[src/rtl/qpu_exu_commit_if.sv]
// Commit-stage bus of the QPU execution unit: ALU commit handshake, the
// flush request towards the fetch unit, and retire status/performance
// counters. The master side is the environment (ALU, IFU, CSR logic); the
// slave side is qpu_exu_commit.

`ifndef QPU_PC_SIZE
`define QPU_PC_SIZE 32
`endif
`ifndef QPU_XLEN
`define QPU_XLEN 32
`endif

interface qpu_exu_commit_if #(
    parameter int PC_W = `QPU_PC_SIZE,
    parameter int XLEN = `QPU_XLEN
) ();
    // commit input from the ALU
    logic            cmt_i_valid;
    logic            cmt_i_ready;
    logic [PC_W-1:0] cmt_i_pc;
    logic [XLEN-1:0] cmt_i_imm;
    logic            cmt_i_bjp;
    logic            cmt_i_bjp_prdt;
    logic            cmt_i_bjp_rslv;

    // flush towards the fetch unit
    logic            pipe_flush_req;
    logic            pipe_flush_ack;
    logic [PC_W-1:0] pipe_flush_pc;

    // retire status and counters
    logic            cmt_o_retire;
    logic            cmt_o_mispred;
    logic            cnt_clr;
    logic [31:0]     cnt_retired;
    logic [31:0]     cnt_mispred;

    modport master (
        output cmt_i_valid, cmt_i_pc, cmt_i_imm, cmt_i_bjp, cmt_i_bjp_prdt,
               cmt_i_bjp_rslv, pipe_flush_ack, cnt_clr,
        input  cmt_i_ready, pipe_flush_req, pipe_flush_pc, cmt_o_retire,
               cmt_o_mispred, cnt_retired, cnt_mispred
    );

    modport slave (
        input  cmt_i_valid, cmt_i_pc, cmt_i_imm, cmt_i_bjp, cmt_i_bjp_prdt,
               cmt_i_bjp_rslv, pipe_flush_ack, cnt_clr,
        output cmt_i_ready, pipe_flush_req, pipe_flush_pc, cmt_o_retire,
               cmt_o_mispred, cnt_retired, cnt_mispred
    );
endinterface

[src/rtl/qpu_exu_commit.sv]
// QPU execution-unit commit stage.
// Retires every instruction handed over by the ALU, resolves branch
// predictions and, on a mispredict, raises a held flush request with the
// corrected fetch PC until the fetch unit acknowledges it.
// Optional feature macro: QPU_CMT_PERF_CNT_EN enables the 32-bit retired and
// mispredict counters; without it the counter outputs are tied to zero.
// XLEN must be at least PC_W; only the low PC_W bits of the offset are used.
//
// state   | meaning
// --------+---------------------------------------------------------------
// S_IDLE  | ready for commits; flush request low
// S_FLUSH | mispredict outstanding; commits stalled, flush request held

`ifndef QPU_PC_SIZE
`define QPU_PC_SIZE 32
`endif
`ifndef QPU_XLEN
`define QPU_XLEN 32
`endif

module qpu_exu_commit #(
    parameter int PC_W = `QPU_PC_SIZE,
    parameter int XLEN = `QPU_XLEN
) (
    input  logic                  clk,
    input  logic                  rst,
    qpu_exu_commit_if.slave       cmt_if
);

    typedef enum logic [0:0] {
        S_IDLE  = 1'b0,
        S_FLUSH = 1'b1
    } state_e;

    state_e          state_q, state_d;
    logic            ready_c;
    logic            flush_req_c;
    logic            accept_c;
    logic            mispred_c;
    logic            flush_load_c;
    logic [PC_W-1:0] target_c;
    logic [PC_W-1:0] flush_pc_q, flush_pc_d;
    logic            retire_q, retire_d;
    logic            mispred_q, mispred_d;

    // Branch outcome check and corrected fetch target (wraps modulo 2^PC_W).
    always_comb begin
        mispred_c = cmt_if.cmt_i_bjp & (cmt_if.cmt_i_bjp_prdt != cmt_if.cmt_i_bjp_rslv);
        if (cmt_if.cmt_i_bjp_rslv) begin
            target_c = cmt_if.cmt_i_pc + cmt_if.cmt_i_imm[PC_W-1:0];
        end else begin
            target_c = cmt_if.cmt_i_pc + PC_W'(4);
        end
    end

    // Next state and state-decoded handshake outputs; ready and flush request
    // depend only on state so there is no valid-to-ready path.
    always_comb begin
        state_d      = state_q;
        ready_c      = 1'b0;
        flush_req_c  = 1'b0;
        accept_c     = 1'b0;
        flush_load_c = 1'b0;
        case (state_q)
            S_IDLE: begin
                ready_c  = 1'b1;
                accept_c = cmt_if.cmt_i_valid;
                if (accept_c && mispred_c) begin
                    flush_load_c = 1'b1;
                    state_d      = S_FLUSH;
                end
            end
            S_FLUSH: begin
                flush_req_c = 1'b1;
                if (cmt_if.pipe_flush_ack) begin
                    state_d = S_IDLE;
                end
            end
            default: begin
                state_d = S_IDLE;
            end
        endcase
    end

    // Next values of the registered datapath: the flush PC only changes on an
    // accepted mispredict, pulses mark each accept for exactly one cycle.
    always_comb begin
        flush_pc_d = flush_load_c ? target_c : flush_pc_q;
        retire_d   = accept_c;
        mispred_d  = accept_c & mispred_c;
    end

    // State register.
    always_ff @(posedge clk) begin
        if (rst) begin
            state_q <= S_IDLE;
        end else begin
            state_q <= state_d;
        end
    end

    // Flush target and retire/mispredict pulse registers; reset discards any
    // pending target.
    always_ff @(posedge clk) begin
        if (rst) begin
            flush_pc_q <= '0;
            retire_q   <= 1'b0;
            mispred_q  <= 1'b0;
        end else begin
            flush_pc_q <= flush_pc_d;
            retire_q   <= retire_d;
            mispred_q  <= mispred_d;
        end
    end

    assign cmt_if.cmt_i_ready    = ready_c;
    assign cmt_if.pipe_flush_req = flush_req_c;
    assign cmt_if.pipe_flush_pc  = flush_pc_q;
    assign cmt_if.cmt_o_retire   = retire_q;
    assign cmt_if.cmt_o_mispred  = mispred_q;

    // Offset bits above the PC width have no effect on the target.
    if (XLEN > PC_W) begin : g_imm_hi
        logic unused_imm_hi;
        assign unused_imm_hi = |cmt_if.cmt_i_imm[XLEN-1:PC_W];
    end

`ifdef QPU_CMT_PERF_CNT_EN
    logic [31:0] cnt_retired_q, cnt_retired_d;
    logic [31:0] cnt_mispred_q, cnt_mispred_d;

    // Counters follow the registered pulses and wrap; clear beats increment.
    always_comb begin
        cnt_retired_d = cnt_retired_q;
        cnt_mispred_d = cnt_mispred_q;
        if (cmt_if.cnt_clr) begin
            cnt_retired_d = '0;
            cnt_mispred_d = '0;
        end else begin
            if (retire_q) begin
                cnt_retired_d = cnt_retired_q + 32'd1;
            end
            if (mispred_q) begin
                cnt_mispred_d = cnt_mispred_q + 32'd1;
            end
        end
    end

    // Counter registers.
    always_ff @(posedge clk) begin
        if (rst) begin
            cnt_retired_q <= '0;
            cnt_mispred_q <= '0;
        end else begin
            cnt_retired_q <= cnt_retired_d;
            cnt_mispred_q <= cnt_mispred_d;
        end
    end

    assign cmt_if.cnt_retired = cnt_retired_q;
    assign cmt_if.cnt_mispred = cnt_mispred_q;
`else
    logic unused_cnt_clr;
    assign unused_cnt_clr     = cmt_if.cnt_clr;
    assign cmt_if.cnt_retired = '0;
    assign cmt_if.cnt_mispred = '0;
`endif

endmodule

[src/flat_wrapper.sv]
// flat-port wrapper written by rule: the top's interface ports become plain ports
module qpu_exu_commit_flat 
#(
    parameter int PC_W = `QPU_PC_SIZE,
    parameter int XLEN = `QPU_XLEN
)
  (clk, rst, cmt_if_cmt_i_valid, cmt_if_cmt_i_pc, cmt_if_cmt_i_imm, cmt_if_cmt_i_bjp, cmt_if_cmt_i_bjp_prdt, cmt_if_cmt_i_bjp_rslv, cmt_if_pipe_flush_ack, cmt_if_cnt_clr, cmt_if_cmt_i_ready, cmt_if_pipe_flush_req, cmt_if_pipe_flush_pc, cmt_if_cmt_o_retire, cmt_if_cmt_o_mispred, cmt_if_cnt_retired, cmt_if_cnt_mispred);
  qpu_exu_commit_if #(.PC_W(PC_W), .XLEN(XLEN)) cmt_if_i ();
  input  logic clk;
  input  logic rst;
  input wire logic [$bits(cmt_if_i.cmt_i_valid)-1:0] cmt_if_cmt_i_valid;
  input wire logic [$bits(cmt_if_i.cmt_i_pc)-1:0] cmt_if_cmt_i_pc;
  input wire logic [$bits(cmt_if_i.cmt_i_imm)-1:0] cmt_if_cmt_i_imm;
  input wire logic [$bits(cmt_if_i.cmt_i_bjp)-1:0] cmt_if_cmt_i_bjp;
  input wire logic [$bits(cmt_if_i.cmt_i_bjp_prdt)-1:0] cmt_if_cmt_i_bjp_prdt;
  input wire logic [$bits(cmt_if_i.cmt_i_bjp_rslv)-1:0] cmt_if_cmt_i_bjp_rslv;
  input wire logic [$bits(cmt_if_i.pipe_flush_ack)-1:0] cmt_if_pipe_flush_ack;
  input wire logic [$bits(cmt_if_i.cnt_clr)-1:0] cmt_if_cnt_clr;
  output wire logic [$bits(cmt_if_i.cmt_i_ready)-1:0] cmt_if_cmt_i_ready;
  output wire logic [$bits(cmt_if_i.pipe_flush_req)-1:0] cmt_if_pipe_flush_req;
  output wire logic [$bits(cmt_if_i.pipe_flush_pc)-1:0] cmt_if_pipe_flush_pc;
  output wire logic [$bits(cmt_if_i.cmt_o_retire)-1:0] cmt_if_cmt_o_retire;
  output wire logic [$bits(cmt_if_i.cmt_o_mispred)-1:0] cmt_if_cmt_o_mispred;
  output wire logic [$bits(cmt_if_i.cnt_retired)-1:0] cmt_if_cnt_retired;
  output wire logic [$bits(cmt_if_i.cnt_mispred)-1:0] cmt_if_cnt_mispred;
  assign cmt_if_i.cmt_i_valid = cmt_if_cmt_i_valid;
  assign cmt_if_i.cmt_i_pc = cmt_if_cmt_i_pc;
  assign cmt_if_i.cmt_i_imm = cmt_if_cmt_i_imm;
  assign cmt_if_i.cmt_i_bjp = cmt_if_cmt_i_bjp;
  assign cmt_if_i.cmt_i_bjp_prdt = cmt_if_cmt_i_bjp_prdt;
  assign cmt_if_i.cmt_i_bjp_rslv = cmt_if_cmt_i_bjp_rslv;
  assign cmt_if_i.pipe_flush_ack = cmt_if_pipe_flush_ack;
  assign cmt_if_i.cnt_clr = cmt_if_cnt_clr;
  assign cmt_if_cmt_i_ready = cmt_if_i.cmt_i_ready;
  assign cmt_if_pipe_flush_req = cmt_if_i.pipe_flush_req;
  assign cmt_if_pipe_flush_pc = cmt_if_i.pipe_flush_pc;
  assign cmt_if_cmt_o_retire = cmt_if_i.cmt_o_retire;
  assign cmt_if_cmt_o_mispred = cmt_if_i.cmt_o_mispred;
  assign cmt_if_cnt_retired = cmt_if_i.cnt_retired;
  assign cmt_if_cnt_mispred = cmt_if_i.cnt_mispred;
  qpu_exu_commit #(.PC_W(PC_W), .XLEN(XLEN)) u_core (.clk(clk), .rst(rst), .cmt_if(cmt_if_i));
endmodule
[config.mk]
export PLATFORM = asap7
export DESIGN_NAME = qpu_exu_commit_flat
export DESIGN_NICKNAME = d
export VERILOG_FILES = /design/src/rtl/qpu_exu_commit_if.sv /design/src/rtl/qpu_exu_commit.sv /design/src/flat_wrapper.sv
export SDC_FILE = /design/constraint.sdc
export NUM_CORES = 1
export LEC_CHECK = 0
export BUFFER_PORTS_ARGS = -buffer_cell BUFx2_ASAP7_75t_R
export CAP_MARGIN = 20
export CORE_MARGIN = 2.5
export CORE_UTILIZATION = 55
export CORNER = BC
export DETAILED_ROUTE_END_ITERATION = 6
export PLACE_DENSITY = 0.84
export SLEW_MARGIN = 20
export SYNTH_ARGS = -nofsm -noshare
export SYNTH_HDL_FRONTEND = slang
export SYNTH_SLANG_ARGS = --single-unit
[constraint.sdc]
# times in ps, capacitances in fF
create_clock -name clk -period 270 [get_ports clk]
set_clock_uncertainty 5 [all_clocks]
set_input_delay 27 -clock clk [delete_from_list [all_inputs] [get_ports clk]]
set_output_delay 27 -clock clk [all_outputs]
set_load 0.5 [all_outputs]
==> flow_summary.yaml, run 1 <==
status:
  status: "completed"
pwr:
  report.power.total_mw: 0.796
  p_leak_nw: 58.6
  power.switching_mw: 0.273
  cellPowerDensity_nw_per_um2: 9280
  pwr-share-comb: 0.546
  clock_power_share: 0.180
  p_seq_frac: 0.275
  power.internal_mw: 0.523
  ir_drop_mv: 3.23
  switching_share: 0.343
global_route:
  grtUsagem3: 0.155
  grtUsagem4: 0.0444
  use_m2: 0.173
  grt_max_degree: 35
  grtUsageTotal: 0.0834
  first_global_vias: 5901
  top_usage_layer: "M2"
  grt_overflow: 0
  grt_pass1_wl_um: 3080
setup_path:
  crit_path_end_kind: "flip-flop"
  cp-startpoint: "cmt_if_cmt_i_imm[0]"
  start_kind: "primary input"
  cp.required_ps: 299
  worst-setup-path-type: "primary input to flip-flop"
  crit_arrival_ps: 259
  crit_end: "u_core.cmt_if.pipe_flush_pc[24]$_SDFFE_PP0P_"
  r2r_start: "u_core.state_q$_SDFF_PP0_"
  r2r_setup_slack_ps: 66
  r2r_cells: 8
  r2r-end: "u_core.cmt_if.pipe_flush_pc[25]$_SDFFE_PP0P_"
  worstPathMaxFanout: 4
synth:
  synth_top_area_cell: "DFFHQNx1"
  ys_seq_area_frac: 0.132
  yosysMostFrequentCell: "BUFx2"
  synthDistinctLibCells: 49
  synth_area_um2: 77.2
  synthesis.instances: 684
  synth-simple-area-share: 0.274
  synthTopCellsByCount: "85 x BUFx2, 69 x AND2x2, 65 x AO21x1, 54 x INVx1, 50 x XOR2x2"
  synth_top_area_share: 0.132
  synth-compound-area-share: 0.253
  synthArstFlopShare: 0
  ys_ff_latch: 35
  synthXorXnorAreaFrac: 0.149
  synth_comb_area_leader: "simple AND/OR/NAND/NOR gates"
  syn_avg_cell_area_um2: 0.113
  synth_ff_type: "DFFHQNx1"
  yosys_warnings: 1
  yosys.area_share.adder: 0.0520
  synthTopCellsByArea: "DFFHQNx1 13%, XOR2x2 10%, BUFx2 8.0%"
sta:
  clock.fmax_mhz: 4360
  hold_violations: 0
  rsz0062_at_grt: "no"
  drv_slew: 0
  slew_headroom: 0.644
  worst_pin_slew_ps: 114
  period_needed_ps: 229
  period_share: 0.849
  setup_viol: 0
  fin_setup_tns_ps: 0
routing:
  viasPerCell: 7.25
  drtIter0Drc: 195
  drt-pass1-iter-count: 4
  ant_nets: 0
  vias: 6358
  drc: 0
  routed_wl_um: 2040
  wl_per_cell_um: 2.32
clocking:
  cts_made_buffers: 5
  cts_setup_buffers: 0
  cts.repair.resized: 0
  cts_buffer_depth: 2
  cts_max_level: 2
  cts_tree: "done"
  root_buffer: "BUFx4"
  cts.sinks: 35
  clk_pin_slew_ps: 15
  clk_latency_ps: 41
  postCtsHoldBufs: 2
placed_design:
  gp_congestion: 0.586
  portBuffers: 106
  dp.final_hpwl_um: 1780
floorplan:
  io_pins: 172
  rows: 43
  die_h_um: 16.8
  die_area_um2: 284
  start_util: 0.565
  core_um2: 137
  fp.dieW_um: 16.8
final_layout:
  diodes: 0
  syn2layout_area_growth_pct: 11.2
  final_nets: 864
  drive_gt1_frac: 0.504
min_path:
  hold_class: "primary input to flip-flop"
flow_run:
  cap_violations: 0
[power groups by stage]
stage	Sequential, mW	Combinational, mW	Clock, mW
final	0.219	0.435	0.143
after global routing	0.219	0.452	0.150
after detailed placement	0.225	0.430	0
after floorplan	0.225	0.363	0
after CTS	0.219	0.432	0.144
after global placement	0.225	0.424	0
[routing by layer]
layer / share of wire / up-vias / routed length, µm
M1: - / 2445 / -
M2: 0.32 / 3268 / 651
M3: 0.43 / 530 / 882
M4: 0.18 / 111 / 357
M5: 0.072 / 4 / 147
M6: 0 / 0 / 0
M7: 0 / - / 0
[state kept, by name (all words and copies together) (netlist names)]
name	cells
u_core.cmt_if.cmt_o_mispred	1
u_core.state_q	1
u_core.cmt_if.pipe_flush_pc	32
u_core.cmt_if.cmt_o_retire	1
[worst min-delay path by stage]
stage                             startpoint                                    end  slack (ps)  cells after the start
final                     cmt_if_cmt_i_valid  u_core.cmt_if.cmt_o_retire$_SDFF_PP0_           4                      3
after global routing      cmt_if_cmt_i_valid  u_core.cmt_if.cmt_o_retire$_SDFF_PP0_           3                      3
after CTS                 cmt_if_cmt_i_valid  u_core.cmt_if.cmt_o_retire$_SDFF_PP0_           2                      3
after detailed placement  cmt_if_cmt_i_valid  u_core.cmt_if.cmt_o_retire$_SDFF_PP0_          36                      2
after global placement    cmt_if_cmt_i_valid  u_core.cmt_if.cmt_o_retire$_SDFF_PP0_          36                      2
after floorplan           cmt_if_cmt_i_valid  u_core.cmt_if.cmt_o_retire$_SDFF_PP0_          22                      1
[kinds of logic after synthesis]
| kind of cell | Yosys count |
|---|---|
| and+or+nand+nor | 219 |
| AOI/OAI and AO/OA | 170 |
| buffers and inverters | 158 |
| xor gates and xnor gates | 71 |
| DFF | 35 |
| adders and majority gates | 30 |
| other | 1 |
[metrics by stage]
step / hold slack, ps / util / worst slack (ps) / area [µm²] / instances
2_1_floorplan: 22.0 / - / 17.3 / 79.9 / 747
3_3_place_gp: 35.5 / 0.621 / -2.98 / 84.8 / 868
3_5_place_dp: 35.7 / 0.621 / -7.40 / 84.8 / 868
4_1_cts: 2.14 / 0.628 / 42.1 / 85.8 / 877
5_1_grt: 3.08 / 0.628 / 36.1 / 85.8 / 877
6_report: 3.60 / 0.628 / 40.7 / 85.8 / 877
[critical path, stage by stage]
cell	delay [ps]
BUFx2	12
AND2x2	16
FAx1	17
INVx1	13
OA22x2	18
AO21x1	18
AO31x2	21
AND5x1	34
OR5x1	19
AND4x1	26
AND4x1	23
OR3x2	13
[cell usage in the layout, fill, tap and decap left out, types with 4 or more instances in the layout]
| cell | instances |
|---|---|
| AOI211x1 | 5 |
| OR3x1 | 19 |
| AND5x1 | 4 |
| AO221x1 | 11 |
| NAND2x1 | 19 |
| OA211x2 | 25 |
| AND4x1 | 13 |
| MAJx2 | 29 |
| OAI21x1 | 7 |
| XOR2x2 | 50 |
| AO21x1 | 65 |
| NAND3x1 | 6 |
| AOI21x1 | 12 |
| AND2x2 | 69 |
| DFFHQNx1 | 35 |
| TIELOx1 | 64 |
| OA21x2 | 20 |
| AND3x1 | 36 |
| XNOR2x2 | 15 |
| BUFx3 | 31 |
| BUFx2 | 108 |
| BUFx4 | 5 |
| INVx1 | 54 |
| AO31x2 | 5 |
| AO32x1 | 5 |
| NOR2x1 | 18 |
| OR2x2 | 15 |
[area by class of cell]
cell class | count | area, µm²
repair buffers | 141 | 10.9
clock buffers | 7 | 0.860
fillers | 756 | 50.9
flip-flops and latches | 35 | 10.2
tie cells | 64 | 2.80
multi-input cells | 490 | 56.2
inverters | 54 | 2.36
well taps | 86 | 2.51
(Power assumes the default switching activity.)
==> run 2, diff against run 1 <==
--- a/config.mk
+++ b/config.mk
@@ -8,10 +8,10 @@
 export BUFFER_PORTS_ARGS = -buffer_cell BUFx2_ASAP7_75t_R
 export CAP_MARGIN = 20
 export CORE_MARGIN = 2.5
-export CORE_UTILIZATION = 55
+export CORE_UTILIZATION = 50
 export CORNER = BC
 export DETAILED_ROUTE_END_ITERATION = 6
-export PLACE_DENSITY = 0.84
+export PLACE_DENSITY = 0.81
 export SLEW_MARGIN = 20
 export SYNTH_ARGS = -nofsm -noshare
 export SYNTH_HDL_FRONTEND = slang
==> constraint.sdc (replaced) <==
# times in ps, capacitances in fF
create_clock -name clk -period 190 [get_ports clk]
set_clock_uncertainty 5 [all_clocks]
set_input_delay 19 -clock clk [delete_from_list [all_inputs] [get_ports clk]]
set_output_delay 19 -clock clk [all_outputs]
set_load 0.5 [all_outputs]
==> run 2 against run 1 <==
Against the previous run: the flow now finishes with violations (setup timing); combinational power up 68%; utilization rose by 3.0 points; die area increased by 7.0%; largest power group unchanged; clock power up 71%; flip-flop and latch count unchanged.
==> flow_summary.yaml, run 2 (synthesis results as in run 1) <==
sta:
  slew_headroom: 0.835
  fin_setup_tns_ps: -120
  rsz0062_at_grt: "yes"
  setup_slack_ps: -17.3
  period_share: 1.09
  period_needed_ps: 207
  drv_slew: 0
  hold_violations: 0
  setup_viol: 19
  clock.fmax_mhz: 4820
  worst_pin_slew_ps: 52.8
global_route:
  grt_overflow: 0
  grt_pass1_wl_um: 3260
  first_global_vias: 6325
  grt_max_degree: 25
  grtUsageTotal: 0.0826
pwr:
  cellPowerDensity_nw_per_um2: 13000
  ir_drop_mv: 5.21
  pwr-share-comb: 0.569
  clock_power_share: 0.190
  p_leak_nw: 70.3
  power.internal_mw: 0.862
  switching_share: 0.329
  power.switching_mw: 0.422
  p_seq_frac: 0.241
floorplan:
  die_h_um: 17.4
  fp.dieW_um: 17.4
  start_util: 0.514
  core_um2: 150
  io_pins: 172
  die_area_um2: 304
  rows: 45
routing:
  drtIter0Drc: 199
  vias: 6794
  ant_nets: 0
  wl_per_cell_um: 2.13
  drt-pass1-iter-count: 4
  viasPerCell: 6.80
  drc: 0
  routed_wl_um: 2120
clocking:
  clk_pin_slew_ps: 18
  cts_max_level: 2
  cts_buffer_depth: 2
  clk_latency_ps: 40
  cts_made_buffers: 5
  root_buffer: "BUFx4"
  cts.sinks: 35
  cts_tree: "done"
setup_path:
  slowest_delay_ps: 24
  cp.required_ps: 220
  path_buf_inv: 2
  crit_path_end_kind: "flip-flop"
  r2r_cells: 6
  r2r_setup_slack_ps: 19
  worstPathMaxFanout: 4
  path_common_cell: "AO21x1"
  r2r-end: "u_core.cmt_if.pipe_flush_pc[29]$_SDFFE_PP0P_"
  cp_top_family: "compound AO/OA/AOI/OAI gates"
  path_cells: "BUFx12f -> AND2x4 -> FAx1 -> INVx1 -> OA22x2 -> AO21x1 -> AO31x2 -> AO21x1 -> XOR2x2 -> AO32x1 -> AND4x1 -> AO211x2"
  crit_arrival_ps: 237
  r2r_start: "u_core.state_q$_SDFF_PP0_"
  worst-setup-path-type: "primary input to flip-flop"
  slowest_stage: "AND4x1"
  start_kind: "primary input"
final_layout:
  layout_commonest_cell: "BUFx3"
  largest_reg_flops: 32
  diodes: 0
  finalInstanceArea_um2: 98.9
  layout_common_cells: "142 x BUFx3, 96 x BUFx2, 64 x AND2x2, 64 x TIELOx1, 61 x AO21x1"
  final_nets: 981
  drive_gt1_frac: 0.575
  num-fill-cells: 868
  syn2layout_area_growth_pct: 28.1
status:
  status: "finished with violations"
  violations: "setup timing"
placed_design:
  dp.final_hpwl_um: 1880
  dpl_cell_area_um2: 95.0
  portBuffers: 106
  pre_cts_ws_ps: -70.6
  gp_congestion: 0.608
min_path:
  hold_class: "primary input to flip-flop"
  worstHoldStart: "cmt_if_cmt_i_pc[12]"
  hold_path_depth: 4
  whs_endpoint: "u_core.cmt_if.pipe_flush_pc[12]$_SDFFE_PP0P_"
flow_run:
  cap_violations: 0
-- run 2: per-stage QoR --
stage	total power [mW]	hold slack, ps	utilization	std cells
after CTS	1.28	0.446	0.655	995
after detailed placement	1.02	27.7	0.633	975
after global routing	1.33	1.90	0.658	999
after floorplan	0.852	14.0	-	747
after global placement	1.01	27.5	0.633	975
final	1.28	2.67	0.658	999
-- run 2: worst max path at each step --
stage / slack, ps / from / cells past startpoint / end
4_1_cts: -16 / cmt_if_cmt_i_pc[0] / 12 / u_core.cmt_if.pipe_flush_pc[12]$_SDFFE_PP0P_
3_5_place_dp: -71 / cmt_if_cmt_i_pc[0] / 12 / u_core.cmt_if.pipe_flush_pc[12]$_SDFFE_PP0P_
3_3_place_gp: -68 / cmt_if_cmt_i_pc[0] / 12 / u_core.cmt_if.pipe_flush_pc[12]$_SDFFE_PP0P_
2_1_floorplan: -47 / cmt_if_cmt_i_imm[0] / 11 / u_core.cmt_if.pipe_flush_pc[12]$_SDFFE_PP0P_
5_1_grt: -21 / cmt_if_cmt_i_pc[0] / 12 / u_core.cmt_if.pipe_flush_pc[12]$_SDFFE_PP0P_
6_report: -17 / cmt_if_cmt_i_pc[0] / 12 / u_core.cmt_if.pipe_flush_pc[12]$_SDFFE_PP0P_
-- run 2: per-layer routing --
metal / wire, µm / global-route usage / part of all wire / vias up
M7: 0 / 0 / 0 / -
M6: 0 / 0 / 0 / 0
M5: 148 / 0.0355 / 0.070 / 0
M4: 311 / 0.0325 / 0.15 / 104
M3: 904 / 0.154 / 0.43 / 489
M2: 759 / 0.181 / 0.36 / 3522
M1: - / - / - / 2679
-- run 2: tightest hold or removal path: stages --
cell and delay [ps]:
BUFx12f 10, INVx1 7, AND4x1 13, AO211x2 13
-- run 2: cell type report --
class,count,area (µm²),share of cell area
tie cells,64,2.80,0.0283
clock inverters,2,0.146,0.00147
well taps,90,2.62,0.0265
clock buffers,6,0.948,0.00959
repair buffers,258,22.9,0.232
flip-flops and latches,35,10.2,0.103
multi-input cells,490,56.8,0.575
inverters,54,2.36,0.0239
-- run 2: power by group through the flow --
stage                     clock, mW  sequential, mW  combinational, mW
after floorplan                   0           0.319              0.532
after global placement            0           0.320              0.693
after detailed placement          0           0.320              0.699
after CTS                     0.245           0.310              0.721
after global routing          0.254           0.310              0.760
final                         0.244           0.310              0.731
-- run 2: timing repair --
| item | 4_1_cts | 5_1_grt |
|---|---|---|
| pin swaps | 40 | 26 |
| endpoints found under the hold margin | 2 | 0 |
| hold buffers | 3 | 0 |
| setup buffers | 9 | 4 |
| endpoints found under the setup margin | 20 | 20 |
| gates resized for setup | 35 | 2 |
| cloned | 0 | 0 |
==> run 3, diff against run 2 <==
--- a/config.mk
+++ b/config.mk
@@ -5,13 +5,14 @@
 export SDC_FILE = /design/constraint.sdc
 export NUM_CORES = 1
 export LEC_CHECK = 0
+export ABC_AREA = 1
 export BUFFER_PORTS_ARGS = -buffer_cell BUFx2_ASAP7_75t_R
 export CAP_MARGIN = 20
 export CORE_MARGIN = 2.5
-export CORE_UTILIZATION = 50
+export CORE_UTILIZATION = 40
 export CORNER = BC
 export DETAILED_ROUTE_END_ITERATION = 6
-export PLACE_DENSITY = 0.81
+export PLACE_DENSITY = 0.66
 export SLEW_MARGIN = 20
 export SYNTH_ARGS = -nofsm -noshare
 export SYNTH_HDL_FRONTEND = slang
==> constraint.sdc (replaced) <==
# times in ps, capacitances in fF
create_clock -name clk -period 170 [get_ports clk]
set_clock_uncertainty 5 [all_clocks]
set_input_delay 17 -clock clk [delete_from_list [all_inputs] [get_ports clk]]
set_output_delay 17 -clock clk [all_outputs]
set_load 0.5 [all_outputs]
==> run 3 against run 2 <==
Against the previous run: the run now ends clean; design area rose by 19%; worst hold slack improved by 0.24 ps; utilization fell by 12 points; critical path type unchanged.
==> flow_summary.yaml, run 3 <==
sta:
  worst_pin_slew_ps: 93.7
  rsz0062_at_grt: "yes"
  period_needed_ps: 167
  drv_slew: 0
  setup_viol: 0
  slew_headroom: 0.707
  period_share: 0.980
  setup_slack_ps: 3.36
  hold_violations: 0
  clock.fmax_mhz: 6000
synth:
  yosysMostFrequentCell: "INVx1"
  yosys_warnings: 1
  synthTopCellsByCount: "129 x INVx1, 103 x NAND2x1, 83 x AOI21x1, 75 x BUFx2, 75 x NOR2x1"
  syn_avg_cell_area_um2: 0.106
  synthDistinctLibCells: 39
  synth_top_area_cell: "DFFHQNx1"
  synth_area_um2: 90.5
  synthTopCellsByArea: "DFFHQNx1 11%, AOI21x1 11%, NAND2x1 10%"
  synthesis.instances: 854
  synthArstFlopShare: 0
  ys_ff_latch: 35
  synth_ff_type: "DFFHQNx1"
  synth_top_area_share: 0.113
  ys_seq_area_frac: 0.113
clocking:
  cts_made_buffers: 5
  clk_latency_ps: 42
  cts.sinks: 35
  cts_max_level: 2
  root_buffer: "BUFx4"
  cts_buffer_depth: 2
  cts_tree: "done"
  clk_pin_slew_ps: 18
setup_path:
  slowest_delay_ps: 24
  r2r_setup_slack_ps: 11
  cp_top_family: "simple AND/OR/NAND/NOR gates"
  worstPathMaxFanout: 6
  r2r-end: "u_core.cmt_if.pipe_flush_pc[29]$_SDFFE_PP0P_"
  r2r_cells: 7
  path_buf_inv: 1
  worst-setup-path-type: "primary input to flip-flop"
  cp.required_ps: 198
  path_cells: "BUFx2 -> NAND2x2 -> NOR2x2 -> NAND3x2 -> NOR3x2 -> NAND3x2 -> XOR2x1 -> OA21x2 -> OAI21x1 -> AOI21x1"
  crit_path_end_kind: "flip-flop"
  crit_arrival_ps: 195
  r2r_start: "u_core.state_q$_SDFF_PP0_"
  path_common_cell: "NAND3x2"
  slowest_stage: "NOR3x2"
  start_kind: "primary input"
routing:
  ant_nets: 0
  vias: 7577
  viasPerCell: 6.09
  drt-pass1-iter-count: 4
  routed_wl_um: 2420
  drtIter0Drc: 59
  wl_per_cell_um: 1.94
  drc: 0
placed_design:
  dp.final_hpwl_um: 2240
  pre_cts_ws_ps: -50.4
  portBuffers: 106
  gp_congestion: 0.605
  dp.cells: 1225
global_route:
  grt_pass1_wl_um: 3710
  use_m2: 0.170
  first_global_vias: 6991
  grtUsagem3: 0.124
  top_usage_layer: "M2"
  grtUsagem4: 0.0285
  grt_max_degree: 33
  grtUsageTotal: 0.0717
  grt_overflow: 0
final_layout:
  final_util: 0.538
  final_cells: 1245
  final_nets: 1209
  drive_gt1_frac: 0.449
  layout_commonest_cell: "BUFx3"
  syn2layout_area_growth_pct: 29.7
  layout_common_cells: "185 x BUFx3, 126 x INVx1, 108 x BUFx2"
  diodes: 0
  largest_reg_flops: 32
floorplan:
  io_pins: 172
  die_h_um: 20.0
  rows: 54
  die_area_um2: 402
  start_util: 0.415
  core_um2: 218
  fp.dieW_um: 20.0
status:
  status: "completed"
min_path:
  hold_path_depth: 4
  worstHoldStart: "rst"
  whs_endpoint: "u_core.cmt_if.pipe_flush_pc[12]$_SDFFE_PP0P_"
  hold_class: "primary input to flip-flop"
flow_run:
  cap_violations: 0
pwr:
  ir_drop_mv: 5.86
  cellPowerDensity_nw_per_um2: 14400
  p_leak_nw: 75.4
-- run 3: cell count changes after synthesis, sizes merged, moves of 21 or more --
cell | previous run | this run
AND2 | 72 | 26
NAND2 | 19 | 112
NOR2 | 18 | 88
AND3 | 38 | 8
OAI21 | 7 | 62
INV | 54 | 139
OA21 | 20 | 43
OA211 | 25 | 2
AOI21 | 12 | 83
OR3 | 22 | 1
-- run 3: area by class of cell --
type                            count  area [µm²]
Inverter                          139        6.30
Timing Repair Buffer              308        26.4
Multi-Input combinational cell    583        66.9
Fill cell                        1293         101
Tie cell                           64        2.80
Sequential cell                    35        10.2
Tap cell                          108        3.15
Clock buffer                        8        1.62
-- run 3: worst min-delay path: stages --
cell and delay, ps:
BUFx2 10, BUFx2 17, AO21x1 13, AOI21x1 5
-- run 3: cells by family (layout without fill, tap and decap cells) --
kind of cell             after synthesis  count (layout)  synth area share
XOR/XNOR                              59              59             0.105
flip-flops                            35              35             0.113
AND/OR/NAND/NOR                      267             267             0.304
buffers and inverters                235             455             0.157
adder cells (fa/ha/maj)               10              10            0.0153
other                                  1              64          0.000483
AO/OA/AOI/OAI                        247             247             0.305
-- run 3: worst max path at each step --
stage                              from                                      endpoint  slack (ps)  cells past startpoint
finish               cmt_if_cmt_i_pc[3]  u_core.cmt_if.pipe_flush_pc[24]$_SDFFE_PP0P_           3                     10
global route        cmt_if_cmt_i_imm[0]  u_core.cmt_if.pipe_flush_pc[26]$_SDFFE_PP0P_          -2                     15
CTS                 cmt_if_cmt_i_imm[0]  u_core.cmt_if.pipe_flush_pc[26]$_SDFFE_PP0P_           2                     14
detailed placement   cmt_if_cmt_i_pc[0]  u_core.cmt_if.pipe_flush_pc[14]$_SDFFE_PP0P_         -50                     14
global placement     cmt_if_cmt_i_pc[0]  u_core.cmt_if.pipe_flush_pc[14]$_SDFFE_PP0P_         -49                     14
floorplan            cmt_if_cmt_i_pc[0]  u_core.cmt_if.pipe_flush_pc[14]$_SDFFE_PP0P_         -29                     13
-- run 3: metal layers --
| layer | up-vias | part of all wire | wire length (µm) |
|---|---|---|---|
| M1 | 3129 | - | - |
| M2 | 3942 | 0.41 | 982 |
| M3 | 418 | 0.41 | 999 |
| M4 | 88 | 0.12 | 300 |
| M5 | 0 | 0.057 | 139 |
| M6 | 0 | 0 | 0 |
| M7 | - | 0 | 0 |
-- run 3: timing repair --
| item | 4_1_cts | 5_1_grt |
|---|---|---|
| gates resized for setup | 1 | 10 |
| endpoints found under the hold margin | 7 | 0 |
| hold buffers | 6 | 0 |
| endpoints found under the setup margin | 1 | 15 |
| pin swaps | 0 | 21 |
| setup buffers | 0 | 6 |
-- run 3: metrics by stage --
stage	power [mW]	TNS [ps]	cell area [µm²]	hold slack (ps)
4_1_cts	1.68	0	116	2.32
2_1_floorplan	1.04	-434	95.5	12.6
3_3_place_gp	1.30	-1034	114	26.9
5_1_grt	1.74	-3.48	117	3.65
6_report	1.68	0	117	2.91
3_5_place_dp	1.30	-1080	114	26.8
-- run 3: where the power goes --
part           internal, mW  switching [mW]  total (mW)  leakage, nW
combinational         0.456           0.498       0.954         68.2
clock                 0.266           0.118       0.384         1.52
sequential            0.337         0.00923       0.346         5.72
total                  1.06           0.626        1.68         75.4
